<file path="src/rtl/dac_pkg.sv">
// Shared encodings for the DAC waveform generator: waveform modes and
// serial frame states.
package dac_pkg;

    localparam logic [1:0] MODE_STATIC = 2'b00;
    localparam logic [1:0] MODE_SAW    = 2'b01;
    localparam logic [1:0] MODE_TRI    = 2'b10;
    localparam logic [1:0] MODE_SQUARE = 2'b11;

    localparam logic [2:0] ST_IDLE     = 3'd0;
    localparam logic [2:0] ST_CS_SETUP = 3'd1;
    localparam logic [2:0] ST_SHIFT    = 3'd2;
    localparam logic [2:0] ST_CS_HOLD  = 3'd3;
    localparam logic [2:0] ST_LOAD     = 3'd4;

endpackage

</file>
<file path="src/rtl/dac_spi_tx.sv">
// Serial DAC frame transmitter: captures a shadow code on start and shifts it
// out MSB first, framed by cs and followed by an ldac pulse.
module dac_spi_tx
    import dac_pkg::*;
#(
    parameter int DAC_BITS  = 12,
    parameter int HALF_CLKS = 4
) (
    input  logic                clk,
    input  logic                rst_n,
    input  logic                start,
    input  logic [DAC_BITS-1:0] data,
    output logic                busy,
    output logic                cs,
    output logic                sclk,
    output logic                sdin,
    output logic                ldac
);

    localparam int HW = $clog2(HALF_CLKS + 1);
    localparam int BW = $clog2(DAC_BITS + 1);
    localparam logic [HW-1:0] HCNT_MAX = HW'(HALF_CLKS - 1);
    localparam logic [BW-1:0] BIT_MAX  = BW'(DAC_BITS - 1);

    logic [2:0]          state_r;
    logic [HW-1:0]       hcnt_r;
    logic [BW-1:0]       bit_r;
    logic [DAC_BITS-1:0] shift_r;
    logic                busy_r;
    logic                cs_r;
    logic                sclk_r;
    logic                ldac_r;
    logic                hcnt_last_s;

    assign hcnt_last_s = (hcnt_r == HCNT_MAX);

    // Frame sequencer; sdin is taken straight from the shift register MSB.
    always_ff @(posedge clk or negedge rst_n) begin
        if (!rst_n) begin
            state_r <= ST_IDLE;
            hcnt_r  <= '0;
            bit_r   <= '0;
            shift_r <= '0;
            busy_r  <= 1'b0;
            cs_r    <= 1'b1;
            sclk_r  <= 1'b0;
            ldac_r  <= 1'b1;
        end else begin
            if (state_r == ST_IDLE) begin
                hcnt_r <= '0;
            end else begin
                hcnt_r <= hcnt_last_s ? '0 : hcnt_r + 1'b1;
            end
            case (state_r)
                ST_IDLE: begin
                    if (start) begin
                        state_r <= ST_CS_SETUP;
                        shift_r <= data;
                        bit_r   <= '0;
                        busy_r  <= 1'b1;
                        cs_r    <= 1'b0;
                    end
                end
                ST_CS_SETUP: begin
                    if (hcnt_last_s) begin
                        state_r <= ST_SHIFT;
                    end
                end
                ST_SHIFT: begin
                    if (hcnt_last_s) begin
                        if (!sclk_r) begin
                            sclk_r <= 1'b1;
                        end else begin
                            // Falling sclk edge: advance to the next bit.
                            sclk_r <= 1'b0;
                            if (bit_r == BIT_MAX) begin
                                state_r <= ST_CS_HOLD;
                            end else begin
                                bit_r   <= bit_r + 1'b1;
                                shift_r <= {shift_r[DAC_BITS-2:0], 1'b0};
                            end
                        end
                    end
                end
                ST_CS_HOLD: begin
                    if (hcnt_last_s) begin
                        state_r <= ST_LOAD;
                        shift_r <= '0;
                        cs_r    <= 1'b1;
                        ldac_r  <= 1'b0;
                    end
                end
                ST_LOAD: begin
                    if (hcnt_last_s) begin
                        state_r <= ST_IDLE;
                        ldac_r  <= 1'b1;
                        busy_r  <= 1'b0;
                    end
                end
                default: begin
                    state_r <= ST_IDLE;
                    shift_r <= '0;
                    busy_r  <= 1'b0;
                    cs_r    <= 1'b1;
                    sclk_r  <= 1'b0;
                    ldac_r  <= 1'b1;
                end
            endcase
        end
    end

    assign busy = busy_r;
    assign cs   = cs_r;
    assign sclk = sclk_r;
    assign sdin = shift_r[DAC_BITS-1];
    assign ldac = ldac_r;

endmodule

</file>
<file path="src/rtl/dac_wavegen.sv">
// DAC waveform generator: rate ticker, waveform code stepping and a single
// pending-frame queue in front of the serial transmitter.
module dac_wavegen
    import dac_pkg::*;
#(
    parameter int DAC_BITS  = 12,
    parameter int HALF_CLKS = 4,
    parameter int RATE_BITS = 24
) (
    input  logic                 clk,
    input  logic                 rst_n,
    input  logic [1:0]           mode,
    input  logic [RATE_BITS-1:0] period,
    input  logic [DAC_BITS-1:0]  static_val,
    input  logic                 enable,
    output logic [DAC_BITS-1:0]  dac,
    output logic                 busy,
    output logic                 overrun,
    output logic                 cs,
    output logic                 sclk,
    output logic                 sdin,
    output logic                 ldac
);

    localparam logic [DAC_BITS-1:0] CODE_MAX = '1;

    logic [RATE_BITS-1:0] cnt_r;
    logic [DAC_BITS-1:0]  dac_r;
    logic [1:0]           mode_r;
    logic                 tri_up_r;
    logic                 pending_r;
    logic                 overrun_r;
    logic                 tick_s;
    logic                 mode_chg_s;
    logic                 tri_up_eff_s;
    logic                 tri_up_next_s;
    logic [DAC_BITS-1:0]  next_code_s;
    logic                 start_s;
    logic [DAC_BITS-1:0]  start_data_s;
    logic                 tx_busy_s;

    assign tick_s       = enable && (cnt_r == period);
    assign mode_chg_s   = (mode != mode_r);
    assign tri_up_eff_s = mode_chg_s ? 1'b1 : tri_up_r;
    assign start_s      = tx_busy_s ? 1'b0 : (tick_s | pending_r);
    assign start_data_s = tick_s ? next_code_s : dac_r;

    // Next waveform code, applied only on a tick.
    always_comb begin
        next_code_s   = dac_r;
        tri_up_next_s = tri_up_eff_s;
        case (mode)
            MODE_STATIC: next_code_s = static_val;
            MODE_SAW:    next_code_s = dac_r + 1'b1;
            MODE_TRI: begin
                if (tri_up_eff_s) begin
                    if (dac_r == CODE_MAX) begin
                        next_code_s   = dac_r - 1'b1;
                        tri_up_next_s = 1'b0;
                    end else begin
                        next_code_s   = dac_r + 1'b1;
                    end
                end else begin
                    if (dac_r == '0) begin
                        next_code_s   = dac_r + 1'b1;
                        tri_up_next_s = 1'b1;
                    end else begin
                        next_code_s   = dac_r - 1'b1;
                    end
                end
            end
            MODE_SQUARE: next_code_s = (dac_r == '0) ? static_val : '0;
            default:     next_code_s = dac_r;
        endcase
    end

    // Rate counter, waveform state and frame queueing.
    always_ff @(posedge clk or negedge rst_n) begin
        if (!rst_n) begin
            cnt_r     <= '0;
            dac_r     <= '0;
            mode_r    <= MODE_STATIC;
            tri_up_r  <= 1'b1;
            pending_r <= 1'b0;
            overrun_r <= 1'b0;
        end else begin
            if (!enable || tick_s) begin
                cnt_r <= '0;
            end else begin
                cnt_r <= cnt_r + 1'b1;
            end
            mode_r <= mode;
            if (tick_s) begin
                dac_r    <= next_code_s;
                tri_up_r <= tri_up_next_s;
            end else if (mode_chg_s) begin
                tri_up_r <= 1'b1;
            end
            // A second queued tick only sets overrun; the newest dac is sent.
            if (start_s) begin
                pending_r <= 1'b0;
            end else if (tick_s && tx_busy_s) begin
                pending_r <= 1'b1;
                if (pending_r) begin
                    overrun_r <= 1'b1;
                end
            end
        end
    end

    dac_spi_tx #(
        .DAC_BITS  (DAC_BITS),
        .HALF_CLKS (HALF_CLKS)
    ) u_spi_tx (
        .clk   (clk),
        .rst_n (rst_n),
        .start (start_s),
        .data  (start_data_s),
        .busy  (tx_busy_s),
        .cs    (cs),
        .sclk  (sclk),
        .sdin  (sdin),
        .ldac  (ldac)
    );

    assign dac     = dac_r;
    assign busy    = tx_busy_s;
    assign overrun = overrun_r;

endmodule

</file>
<file path="config.mk">
export PLATFORM = asap7
export DESIGN_NAME = dac_wavegen
export DESIGN_NICKNAME = d
export VERILOG_FILES = /design/src/rtl/dac_pkg.sv /design/src/rtl/dac_spi_tx.sv /design/src/rtl/dac_wavegen.sv
export SDC_FILE = /design/constraint.sdc
export NUM_CORES = 1
export LEC_CHECK = 0
export BUFFER_PORTS_ARGS = -buffer_cell BUFx2_ASAP7_75t_R
export CORE_MARGIN = 0.5
export CORE_UTILIZATION = 40
export CORNER = WC
export DETAILED_ROUTE_END_ITERATION = 6
export GPL_TIMING_DRIVEN = 1
export PLACE_DENSITY = 0.62
export SLEW_MARGIN = 20
export SYNTH_ARGS = -nofsm -noshare
export SYNTH_HDL_FRONTEND = slang
export SYNTH_SLANG_ARGS = --single-unit
export TNS_END_PERCENT = 50
</file>
<file path="constraint.sdc">
# times in ps, capacitances in fF
create_clock -name clk -period 2270 [get_ports clk]
set_input_delay 113.5 -clock clk [delete_from_list [all_inputs] [get_ports clk]]
set_output_delay 113.5 -clock clk [all_outputs]
set_load 5 [all_outputs]
</file>
==> flow_summary_export.csv, run 1 <==
group,metric,value,unit
setup_path,endpoint_kind,"flip-flop",
grt,grt_max_degree,37,
floorplan,io_pins,59,
placement,io_buffers,58,
power_and_ir_drop,pwr-share-comb,37.6,%
cts,cts_tree,"done",
worst_hold_path,hold_start,"mode[0]",
power_and_ir_drop,leakage,775,nW
placement,gp_congestion,0.582,
logic_synthesis,yosysWarnings,1,
detailed_routing,vias_per_cell,7.16,
floorplan,rows,47,
logic_synthesis,synth-main-ff-cell,"DFFASRHQNx1",
grt,grt_use_total,8.92,%
setup_path,path_buf_inv,0,
cts,clk_pin_slew_worst_paths,34,ps
cts,cts_resized,0,
logic_synthesis,async_flop_share,100,%
logic_synthesis,ys_seq_area_share,38.6,%
logic_synthesis,ys_top_cells_by_count,"DFFASRHQNx1, AND3x1, INVx1, AO21x1, NAND2x1",
logic_synthesis,syn_area_per_cell,0.136,µm²
setup_path,critical_path.top_delay_family,"simple AND/OR/NAND/NOR gates",
logic_synthesis,synthTopCellsByArea,"DFFASRHQNx1, AND3x1, XOR2x2",
setup_path,rr_worst_depth,8,
power_and_ir_drop,switching_share,38.5,%
timing,hold_violations,0,
setup_path,path_max_fanout,6,
floorplan,start_util,40.7,%
setup_path,critPathRequiredTime,2333,ps
detailed_routing,drc,0,
timing,rsz0062_at_grt,"no",
cts,cts_setup_buffers,0,
floorplan,core_area,162,µm²
setup_path,crit_type,"flip-flop to flip-flop",
flow_run,cap_violations,0,
grt,grt_pass1_vias,4598,
timing,finalClockSkew,6.00,ps
cells_and_area,nFillCells,844,
worst_hold_path,hold_class,"primary input to flip-flop",
status,run_status,"finished clean",
power_and_ir_drop,finalPower,0.0000718,W
power_and_ir_drop,cellPowerDensity,950,mW/mm²
logic_synthesis,synth_cell_type_count,38,
floorplan,die-area,191,µm²
cells_and_area,multiInputGateArea,36.1,µm²
timing,finalCritPeriodShare,34.0,%
detailed_routing,detail-route-antenna-nets,0,
worst_hold_path,hold-path-cell-count,1,
cells_and_area,seqCellArea,25.4,µm²
cts,cts_sinks,67,
detailed_routing,wl_per_cell,1.98,µm
cts,cts_root_buf,"BUFx4",
power_and_ir_drop,p_switching,0.0000276,W
setup_path,path_cells,"OR5x2 > OR5x2 > OR5x2 > OR5x2 > OR2x6 > OR4x1 > XOR2x2 > AND2x4",
cells_and_area,area_growth,14.7,%
setup_path,rrSetupSlack,1498,ps
grt,overflow,0,
detailed_routing,drt-pass1-iter-count,5,
cells_and_area,fin_nets,634,
logic_synthesis,synth_area_leader_cell,"DFFASRHQNx1",
logic_synthesis,synthMostInstantiatedCell,"DFFASRHQNx1",
cts,h-tree-depth,3,
timing,slew_headroom,41.1,%
setup_path,r2r_end,"cnt_r[23]",
setup_path,cp.arrival,835,ps
setup_path,slowest_delay,127,ps
timing,holdWs,32.8,ps
power_and_ir_drop,share_seq_of_total_power,37.8,%
logic_synthesis,synth_area,65.9,µm²
detailed_routing,wl_m4,104,µm
logic_synthesis,yosysTopAreaCellShare,38.6,%
worst_hold_path,min_to,"mode_r[0]",
detailed_routing,first_iter_violations,155,
detailed_routing,vias,4946,
setup_path,cp-startpoint,"cnt_r[0]",
setup_path,cp-start-kind,"flip-flop",
cts,clock_latency,91,ps
floorplan,die_w,13.8,µm
setup_path,slowest_stage,"DFFASRHQNx1",
timing,finalMaxSlewViolations,0,
setup_path,path_common_cell,"OR5x2",
timing,fmax,1.30,GHz
logic_synthesis,ys_ff_latch,67,
setup_path,path_depth,8,
floorplan,die_h,13.8,µm
cts,ctsHoldBuffers,0,
timing,setup-violations-final,0,
cts,cts_buffers,9,
logic_synthesis,synthCells,484,
placement,dp.final_hpwl,1020,µm
timing,tightestPinTransition,189,ps
cts,clk_path_buf_depth,2,
detailed_routing,wl,1370,µm
power_and_ir_drop,p_int,0.0000434,W
cells_and_area,drive_gt1_share,27.8,%
grt,grt_pass1_wl,2200,µm
cells_and_area,num_antenna_cells,0,
power_and_ir_drop,ir_drop,0.000381,V
detailed_routing,drt-m2-wl,535,µm
power_and_ir_drop,p_clk_share,24.6,%
detailed_routing,wl_m3,704,µm
timing,period_minus_slack,772,ps
setup_path,r2r-start,"cnt_r[0]",
timing,tns,0,ps
## power by group through the flow
stage	logic (W)	registers (W)	clock network, W
floorplan	0.0000241	0.0000266	0
finish	0.0000270	0.0000271	0.0000176
global placement	0.0000263	0.0000276	0
CTS	0.0000268	0.0000271	0.0000180
global route	0.0000285	0.0000274	0.0000188
detailed placement	0.0000268	0.0000276	0
## per-stage QoR
stage | area (µm²) | utilization (%) | worst slack, ps | instances
final | 75.6 | 46.7 | 1498 | 691
after global routing | 75.6 | 46.7 | 1489 | 691
after CTS | 75.2 | 46.5 | 1501 | 689
after detailed placement | 73.7 | 45.6 | 1504 | 674
after global placement | 73.7 | 45.6 | 1509 | 674
after floorplan | 68.7 | - | 1524 | 550
## state kept, by name, indices dropped and copies added, names as in the netlist
register	flops
u_spi_tx.busy	1
cnt_r	24
u_spi_tx.hcnt_r	3
tri_up_r	1
u_spi_tx.bit_r	4
overrun	1
u_spi_tx.sclk	1
u_spi_tx.shift_r	12
dac	12
u_spi_tx.cs	1
u_spi_tx.ldac	1
pending_r	1
u_spi_tx.state_r	3
mode_r	2
## cell usage in the layout, fill, tap and decap left out, drive strengths merged
master | synthesis | routed
NOR3 | 1 | 1
AO21 | 33 | 33
AOI21 | 11 | 11
OA22 | 3 | 3
OAI22 | 4 | 4
OR5 | 8 | 8
OA21 | 13 | 13
AND2 | 19 | 19
OR3 | 16 | 16
TIEHI | 1 | 67
XOR2 | 19 | 19
OA31 | 1 | 1
AO221 | 12 | 12
AO22 | 10 | 10
BUF | 30 | 73
OA211 | 8 | 8
OAI21 | 13 | 13
AND5 | 2 | 2
NAND2 | 31 | 31
AOI211 | 3 | 3
OA33 | 1 | 1
AO222 | 1 | 1
DFFASRHQN | 67 | 67
AOI22 | 2 | 2
NOR2 | 23 | 23
AO31 | 1 | 1
NAND3 | 2 | 2
INV | 48 | 52
OR2 | 15 | 15
AO32 | 11 | 11
AND3 | 49 | 49
AND4 | 13 | 13
OR4 | 9 | 9
XNOR2 | 4 | 4
## cells by family after synthesis
logic type | Yosys count | synth area share (%)
compound gates | 127 | 22.6
simple gates | 188 | 26.6
buf+inv | 78 | 6.51
other cells | 1 | 0.0664
flops | 67 | 38.6
xor+xnor | 23 | 5.60
## layout make-up
class,count,area share [%]
Tap cell,94,3.63
Timing Repair Buffer,62,6.31
Tie cell,67,3.88
Sequential cell,67,33.6
Clock buffer,11,1.54
Inverter,48,2.78
Multi-Input combinational cell,338,47.8
Clock inverter,4,0.425
## worst max path at each step
stage,end
final,cnt_r[23]
after global routing,cnt_r[23]
after CTS,cnt_r[23]
after detailed placement,cnt_r[23]
after global placement,cnt_r[23]
after floorplan,cnt_r[23]
## layer usage
layer / track usage, % / vias to the layer above / part of all wire (%)
M7: 0 / - / 0
M3: 18.3 / 281 / 51
M1: - / 1879 / -
M2: 20.5 / 2750 / 39
M6: 0 / 0 / 0
M4: 2.27 / 36 / 7.6
M5: 2.41 / 0 / 1.8
(Power assumes the default switching activity.)
==> inputs of run 2 (changes only) <==
--- a/config.mk
+++ b/config.mk
@@ -5,13 +5,14 @@
 export SDC_FILE = /design/constraint.sdc
 export NUM_CORES = 1
 export LEC_CHECK = 0
+export ABC_AREA = 1
 export BUFFER_PORTS_ARGS = -buffer_cell BUFx2_ASAP7_75t_R
 export CORE_MARGIN = 0.5
 export CORE_UTILIZATION = 40
 export CORNER = WC
 export DETAILED_ROUTE_END_ITERATION = 6
 export GPL_TIMING_DRIVEN = 1
-export PLACE_DENSITY = 0.62
+export PLACE_DENSITY = 0.61
 export SLEW_MARGIN = 20
 export SYNTH_ARGS = -nofsm -noshare
 export SYNTH_HDL_FRONTEND = slang
==> constraint.sdc (replaced) <==
# times in ps, capacitances in fF
create_clock -name clk -period 790 [get_ports clk]
set_input_delay 39.5 -clock clk [delete_from_list [all_inputs] [get_ports clk]]
set_output_delay 39.5 -clock clk [all_outputs]
set_load 5 [all_outputs]
==> run 2 against run 1 <==
Synthesized cell count up 56%; critical endpoint is now u_spi_tx.shift_r[10]; clock power increased to 3.5 times the previous value; wire length increased by 35%; largest cell class unchanged; worst hold slack got worse by 28 ps; die area rose by 37%; fmax is 17% higher; critical path depth up 4.
==> flow_summary_export.csv, run 2 <==
group,metric,value,unit
status,run_status,"finished clean",
timing,setup-violations-final,0,
logic_synthesis,yosysTopAreaCellShare,27.6,%
detailed_routing,top_layer,"M5",
cells_and_area,seqCellArea,25.4,µm²
floorplan,start_util,40.2,%
detailed_routing,drc,0,
detailed_routing,drt-pass1-iter-count,3,
floorplan,die_h,16.2,µm
timing,finalClockSkew,8.68,ps
logic_synthesis,yosysWarnings,1,
cells_and_area,area_growth,12.1,%
logic_synthesis,synth_comb_area_leader,"simple AND/OR/NAND/NOR gates",
power_and_ir_drop,switching_share,47.0,%
logic_synthesis,synth_cell_type_count,35,
logic_synthesis,syn_area_per_cell,0.122,µm²
timing,tns,0,ps
power_and_ir_drop,p_clk_share,19.9,%
setup_path,path_buf_inv,1,
floorplan,core_area,229,µm²
logic_synthesis,synthSimpleGateAreaFrac,41.3,%
power_and_ir_drop,share_seq_of_total_power,27.1,%
setup_path,crit_type,"flip-flop to flip-flop",
logic_synthesis,synth_area,92.0,µm²
timing,finalCritPeriodShare,83.2,%
cells_and_area,nFillCells,1261,
cts,h-tree-depth,3,
cells_and_area,num_antenna_cells,0,
setup_path,critPathRequiredTime,858,ps
logic_synthesis,synth_compound_area_share,17.8,%
timing,slew_headroom,28.4,%
cts,clk_pin_slew_worst_paths,39,ps
detailed_routing,drt-m2-wl,778,µm
floorplan,die_w,16.2,µm
power_and_ir_drop,ir_drop,0.00212,V
flow_run,cap_violations,0,
timing,fmax,1.52,GHz
setup_path,cp-start-kind,"flip-flop",
setup_path,critical_path.top_delay_family,"simple AND/OR/NAND/NOR gates",
timing,fin_ws,133,ps
detailed_routing,wl_m4,104,µm
setup_path,path_common_cell,"NOR2x2",
setup_path,cp.arrival,725,ps
logic_synthesis,ys_top_cells_by_count,"NAND2x1, INVx1, NOR2x1, DFFASRHQNx1, AOI21x1",
placement,dp.final_hpwl,1480,µm
grt,grt_pass1_vias,5788,
logic_synthesis,synthMostInstantiatedCell,"NAND2x1",
logic_synthesis,synthTopCellsByArea,"DFFASRHQNx1, NAND2x1, NOR2x1",
setup_path,path_max_fanout,12,
cts,cts_buffers,9,
placement,place_ws,133,ps
detailed_routing,wl_per_cell,1.84,µm
grt,grt_pass1_wl,2920,µm
worst_hold_path,hold_class,"primary input to flip-flop",
logic_synthesis,synth_adder_area_share,0,%
cells_and_area,layout_common_cells,"NAND2x1, INVx1, NOR2x1",
logic_synthesis,synth_area_leader_cell,"DFFASRHQNx1",
timing,rsz0062_at_grt,"no",
cells_and_area,regMostFlops,"cnt_r",
cells_and_area,multiInputGateArea,58.6,µm²
power_and_ir_drop,leakage,1040,nW
detailed_routing,first_iter_violations,47,
setup_path,slowest_delay,146,ps
timing,finalMaxSlewViolations,0,
timing,tightestPinTransition,229,ps
floorplan,die-area,261,µm²
setup_path,slowest_stage,"DFFASRHQNx1",
setup_path,path_cells,"AND2x4 > NOR2x2 > NAND2x2 > NOR2x2 > NAND2x2 > NOR2x2 > AOI21x1 > OAI21x1 > NAND3x2 > BUFx6f > NOR2x1 > AOI21x1",
timing,hold_violations,0,
timing,period_minus_slack,657,ps
cells_and_area,drive_gt1_share,25.0,%
grt,grt_max_degree,48,
logic_synthesis,ys_seq_area_share,27.6,%
power_and_ir_drop,cellPowerDensity,3010,mW/mm²
detailed_routing,detail-route-antenna-nets,0,
floorplan,rows,56,
grt,grt_use_total,8.84,%
floorplan,io_pins,59,
detailed_routing,vias,6364,
detailed_routing,wl_m3,931,µm
setup_path,endpoint_kind,"flip-flop",
placement,io_buffers,58,
cells_and_area,largest_reg_flops,24,
placement,gp_congestion,0.566,
power_and_ir_drop,p_int,0.000163,W
cts,cts_root_buf,"BUFx4",
power_and_ir_drop,p_switching,0.000146,W
cells_and_area,fin_nets,927,
logic_synthesis,async_flop_share,100,%
logic_synthesis,synthCells,757,
power_and_ir_drop,pwr-share-comb,53.0,%
detailed_routing,wl,1840,µm
detailed_routing,vias_per_cell,6.34,
logic_synthesis,synth_xor_area_share,4.72,%
cells_and_area,final_common_cell,"NAND2x1",
cts,cts_setup_buffers,0,
cts,cts_tree,"done",
cts,clock_latency,96,ps
cts,clk_path_buf_depth,2,
logic_synthesis,ys_ff_latch,67,
cts,cts_sinks,67,
grt,overflow,0,
logic_synthesis,synth-main-ff-cell,"DFFASRHQNx1",
[run 2: what timing repair did]
| item | CTS | global route |
|---|---|---|
| hold endpoints to repair | 28 | 3 |
| hold buffers | 12 | 3 |
| setup endpoints to repair | 0 | 0 |
| resized for setup | 0 | 0 |
[run 2: power by group through the flow]
stage,registers (W),logic (W),clock network (W)
floorplan,0.0000834,0.000153,0
global placement,0.0000859,0.000164,0
detailed placement,0.0000860,0.000164,0
CTS,0.0000841,0.000165,0.0000624
global route,0.0000849,0.000174,0.0000652
finish,0.0000841,0.000164,0.0000616
[run 2: layout make-up]
| class | count | share of cell area (%) |
|---|---|---|
| clock inverter | 5 | 0.693 |
| inverter | 110 | 4.69 |
| tap | 112 | 3.17 |
| clock buffer | 11 | 1.29 |
| timing repair buffer | 81 | 5.82 |
| sequential | 67 | 24.6 |
| tie | 67 | 2.84 |
| multi-input combinational | 550 | 56.9 |
[run 2: path summary, 6_finish.rpt]
kind / startpoint / end / slack [ps] / cells after the start
min in group asynchronous: rst_n / mode_r[0] / 7 / 3
worst min register to register: u_spi_tx.hcnt_r[2] / u_spi_tx.hcnt_r[2] / 95 / 2
worst max-delay path: cnt_r[11] / u_spi_tx.shift_r[10] / 133 / 12
max in group asynchronous: rst_n / tri_up_r / 665 / 3
worst max register to register: cnt_r[11] / u_spi_tx.shift_r[10] / 133 / 12
worst min-delay path: static_val[2] / dac[2] / 5 / 5
[run 2: metal layers]
layer	vias up	GRT usage, %
M2	3527	21.4
M6	0	0
M1	2561	-
M4	43	1.84
M3	233	18.0
M7	-	0
M5	0	1.90
[run 2: logic make-up (layout without fill, tap and decap cells)]
logic type / after synthesis / after routing
XOR/XNOR: 27 / 27
AO/OA/AOI/OAI: 144 / 144
flip-flops: 67 / 67
buffers and inverters: 139 / 207
other: 1 / 67
AND/OR/NAND/NOR: 379 / 379
[run 2: through the flow]
| step | hold slack (ps) | area (µm²) | std cells | utilization [%] | total power [W] |
|---|---|---|---|---|---|
| detailed placement | 56.6 | 100 | 972 | 43.7 | 0.000250 |
| finish | 5.26 | 103 | 1003 | 45.1 | 0.000310 |
| CTS | 0.216 | 103 | 1000 | 45.0 | 0.000312 |
| global placement | 56.6 | 100 | 972 | 43.7 | 0.000250 |
| global route | 0.160 | 103 | 1003 | 45.1 | 0.000324 |
| floorplan | -3.34 | 94.9 | 823 | - | 0.000236 |
[run 2: worst register-to-register path: stages (launching register included)]
cell and delay, ps:
DFFASRHQNx1 146, AND2x4 57, NOR2x2 18, NAND2x2 23, NOR2x2 21, NAND2x2 22
NOR2x2 46, AOI21x1 51, OAI21x1 45, NAND3x2 88, BUFx6f 69, NOR2x1 26
AOI21x1 19
==> inputs of run 3 (changes only) <==
--- a/config.mk
+++ b/config.mk
@@ -12,7 +12,7 @@
 export CORNER = WC
 export DETAILED_ROUTE_END_ITERATION = 6
 export GPL_TIMING_DRIVEN = 1
-export PLACE_DENSITY = 0.61
+export PLACE_DENSITY = 0.63
 export SLEW_MARGIN = 20
 export SYNTH_ARGS = -nofsm -noshare
 export SYNTH_HDL_FRONTEND = slang
==> constraint.sdc (replaced) <==
# times in ps, capacitances in fF
create_clock -name clk -period 580 [get_ports clk]
set_input_delay 29 -clock clk [delete_from_list [all_inputs] [get_ports clk]]
set_output_delay 29 -clock clk [all_outputs]
set_load 5 [all_outputs]
==> run 3 against run 2 <==
Design area grew 2.8%; clock power is 28% higher; register-to-register slack worse by 110 ps; core utilization rose by 1.3 points; combinational power grew 41%; wire length rose by 0.81%; die area unchanged; cell count increased by 4.2%; fmax is 18% higher; sequential share of layout area is 0.67 points lower; critical path type unchanged.
==> flow_summary_export.csv, run 3 (same netlist as run 2, synthesis figures left out) <==
group,metric,value,unit
status,run_status,"finished clean",
grt,grt_max_degree,30,
floorplan,start_util,40.2,%
detailed_routing,wl_m4,111,µm
cts,cts_sinks,67,
timing,finalMaxSlewViolations,0,
detailed_routing,first_iter_violations,120,
setup_path,crit_type,"flip-flop to flip-flop",
setup_path,cp-startpoint,"cnt_r[7]",
cts,cts_buffers,9,
timing,tightestPinTransition,227,ps
cells_and_area,final_common_cell,"BUFx2",
grt,overflow,0,
setup_path,cp.arrival,618,ps
power_and_ir_drop,ir_drop,0.00224,V
detailed_routing,wl_per_cell,1.78,µm
timing,setup-violations-final,0,
floorplan,core_area,229,µm²
cells_and_area,regMostFlops,"cnt_r",
placement,gp_congestion,0.570,
cts,cts_resized,0,
setup_path,path_max_fanout,6,
floorplan,die_h,16.2,µm
detailed_routing,drt-pass1-iter-count,4,
placement,dp.final_hpwl,1500,µm
grt,grt_pass1_wl,2990,µm
detailed_routing,drc,0,
detailed_routing,vias_per_cell,6.27,
floorplan,rows,56,
timing,holdWs,7.60,ps
detailed_routing,vias,6553,
placement,io_buffers,58,
setup_path,r2r-start,"cnt_r[7]",
cts,clk_path_buf_depth,2,
cts,cts_root_buf,"BUFx4",
detailed_routing,detail-route-antenna-nets,0,
flow_run,cap_violations,0,
cells_and_area,num_antenna_cells,0,
setup_path,rr_worst_depth,12,
cells_and_area,drive_gt1_share,28.4,%
timing,slew_headroom,29.2,%
timing,period_minus_slack,556,ps
detailed_routing,wl_m3,938,µm
timing,tns,0,ps
worst_hold_path,hold_class,"primary input to flip-flop",
cts,h-tree-depth,3,
setup_path,endpoint_kind,"flip-flop",
cells_and_area,area_growth,15.2,%
floorplan,io_pins,59,
detailed_routing,wl,1860,µm
setup_path,r2r_end,"u_spi_tx.shift_r[11]",
floorplan,die-area,261,µm²
cells_and_area,largest_reg_flops,24,
cells_and_area,layout_common_cells,"BUFx2, NAND2x1, INVx1",
cells_and_area,fin_nets,969,
cells_and_area,seqCellArea,25.4,µm²
cells_and_area,multiInputGateArea,58.6,µm²
cts,clock_latency,94,ps
timing,hold_violations,0,
cts,clk_pin_slew_worst_paths,35,ps
cts,cts_tree,"done",
power_and_ir_drop,leakage,1100,nW
timing,finalCritPeriodShare,95.8,%
setup_path,critPathRequiredTime,643,ps
setup_path,cp-start-kind,"flip-flop",
setup_path,rrSetupSlack,24,ps
detailed_routing,drt-m2-wl,783,µm
timing,finalClockSkew,6.56,ps
floorplan,die_w,16.2,µm
timing,fmax,1.80,GHz
cells_and_area,nFillCells,1302,
grt,grt_use_total,8.97,%
power_and_ir_drop,cellPowerDensity,4010,mW/mm²
setup_path,setup.worst_path.end,"u_spi_tx.shift_r[11]",
timing,rsz0062_at_grt,"no",
grt,grt_pass1_vias,6098,
-- run 3: cell types whose count changed in the layout (fill, tap and decap cells not counted), sizes merged --
| cell | delta |
|---|---|
| BUF | +43 |
| CKINVDC | -1 |
-- run 3: worst min-delay path by stage --
stage	startpoint	endpoint	slack, ps	cells past startpoint
floorplan	rst_n	tri_up_r	-14	0
global placement	mode[0]	mode_r[0]	46	1
detailed placement	mode[0]	mode_r[0]	45	1
CTS	static_val[10]	dac[10]	6	4
global route	static_val[10]	dac[10]	4	4
finish	static_val[10]	dac[10]	8	4
-- run 3: critical path: stages (launching register included) --
cell and delay, ps:
DFFASRHQNx1 139, NOR2x2 39, NOR2x1 29, NAND2x1 22, NOR2x1 29, NAND2x2 23
NOR2x2 21, AOI21x1 36, OAI21x1 44, NAND3x2 53, BUFx2 57, NAND2x2 18
OAI21x1 13
-- run 3: timing repair --
action,CTS,global route
setup endpoints to repair,1,0
endpoints found under the hold margin,46,0
setup buffers,3,0
hold buffers,26,0
-- run 3: layout make-up --
type	count	area share (%)
clock buffers	12	1.29
multi-input cells	550	55.3
clock inverters	4	0.371
tie cells	67	2.76
flip-flops and latches	67	24.0
well taps	112	3.08
inverters	110	4.57
repair buffers	123	8.66
-- run 3: per-layer routing --
| metal | vias up | global-route usage [%] | share of wire, % |
|---|---|---|---|
| M1 | 2646 | - | - |
| M2 | 3616 | 21.4 | 42 |
| M3 | 258 | 18.5 | 50 |
| M4 | 33 | 2.11 | 6.0 |
| M5 | 0 | 1.58 | 1.3 |
| M6 | 0 | 0 | 0 |
| M7 | - | 0 | 0 |
-- run 3: where the power goes --
group | leakage [nW] | switching (W) | total [W] | internal [W]
Combinational | 924 | 0.000144 | 0.000232 | 0.0000871
Sequential | 148 | 0.0000103 | 0.000114 | 0.000104
Clock | 30.1 | 0.0000425 | 0.0000791 | 0.0000367
Total | 1100 | 0.000197 | 0.000425 | 0.000227
-- run 3: stage by stage --
step                instance area (µm²)  setup WS [ps]  power, W  utilization (%)  instances
global placement                    102           9.67  0.000345             44.7       1000
finish                              106           24.5  0.000425             46.4       1045
CTS                                 106           22.9  0.000429             46.4       1045
global route                        106          0.727  0.000445             46.4       1045
floorplan                          94.9           35.2  0.000321                -        823
detailed placement                  102           2.38  0.000346             44.7       1000
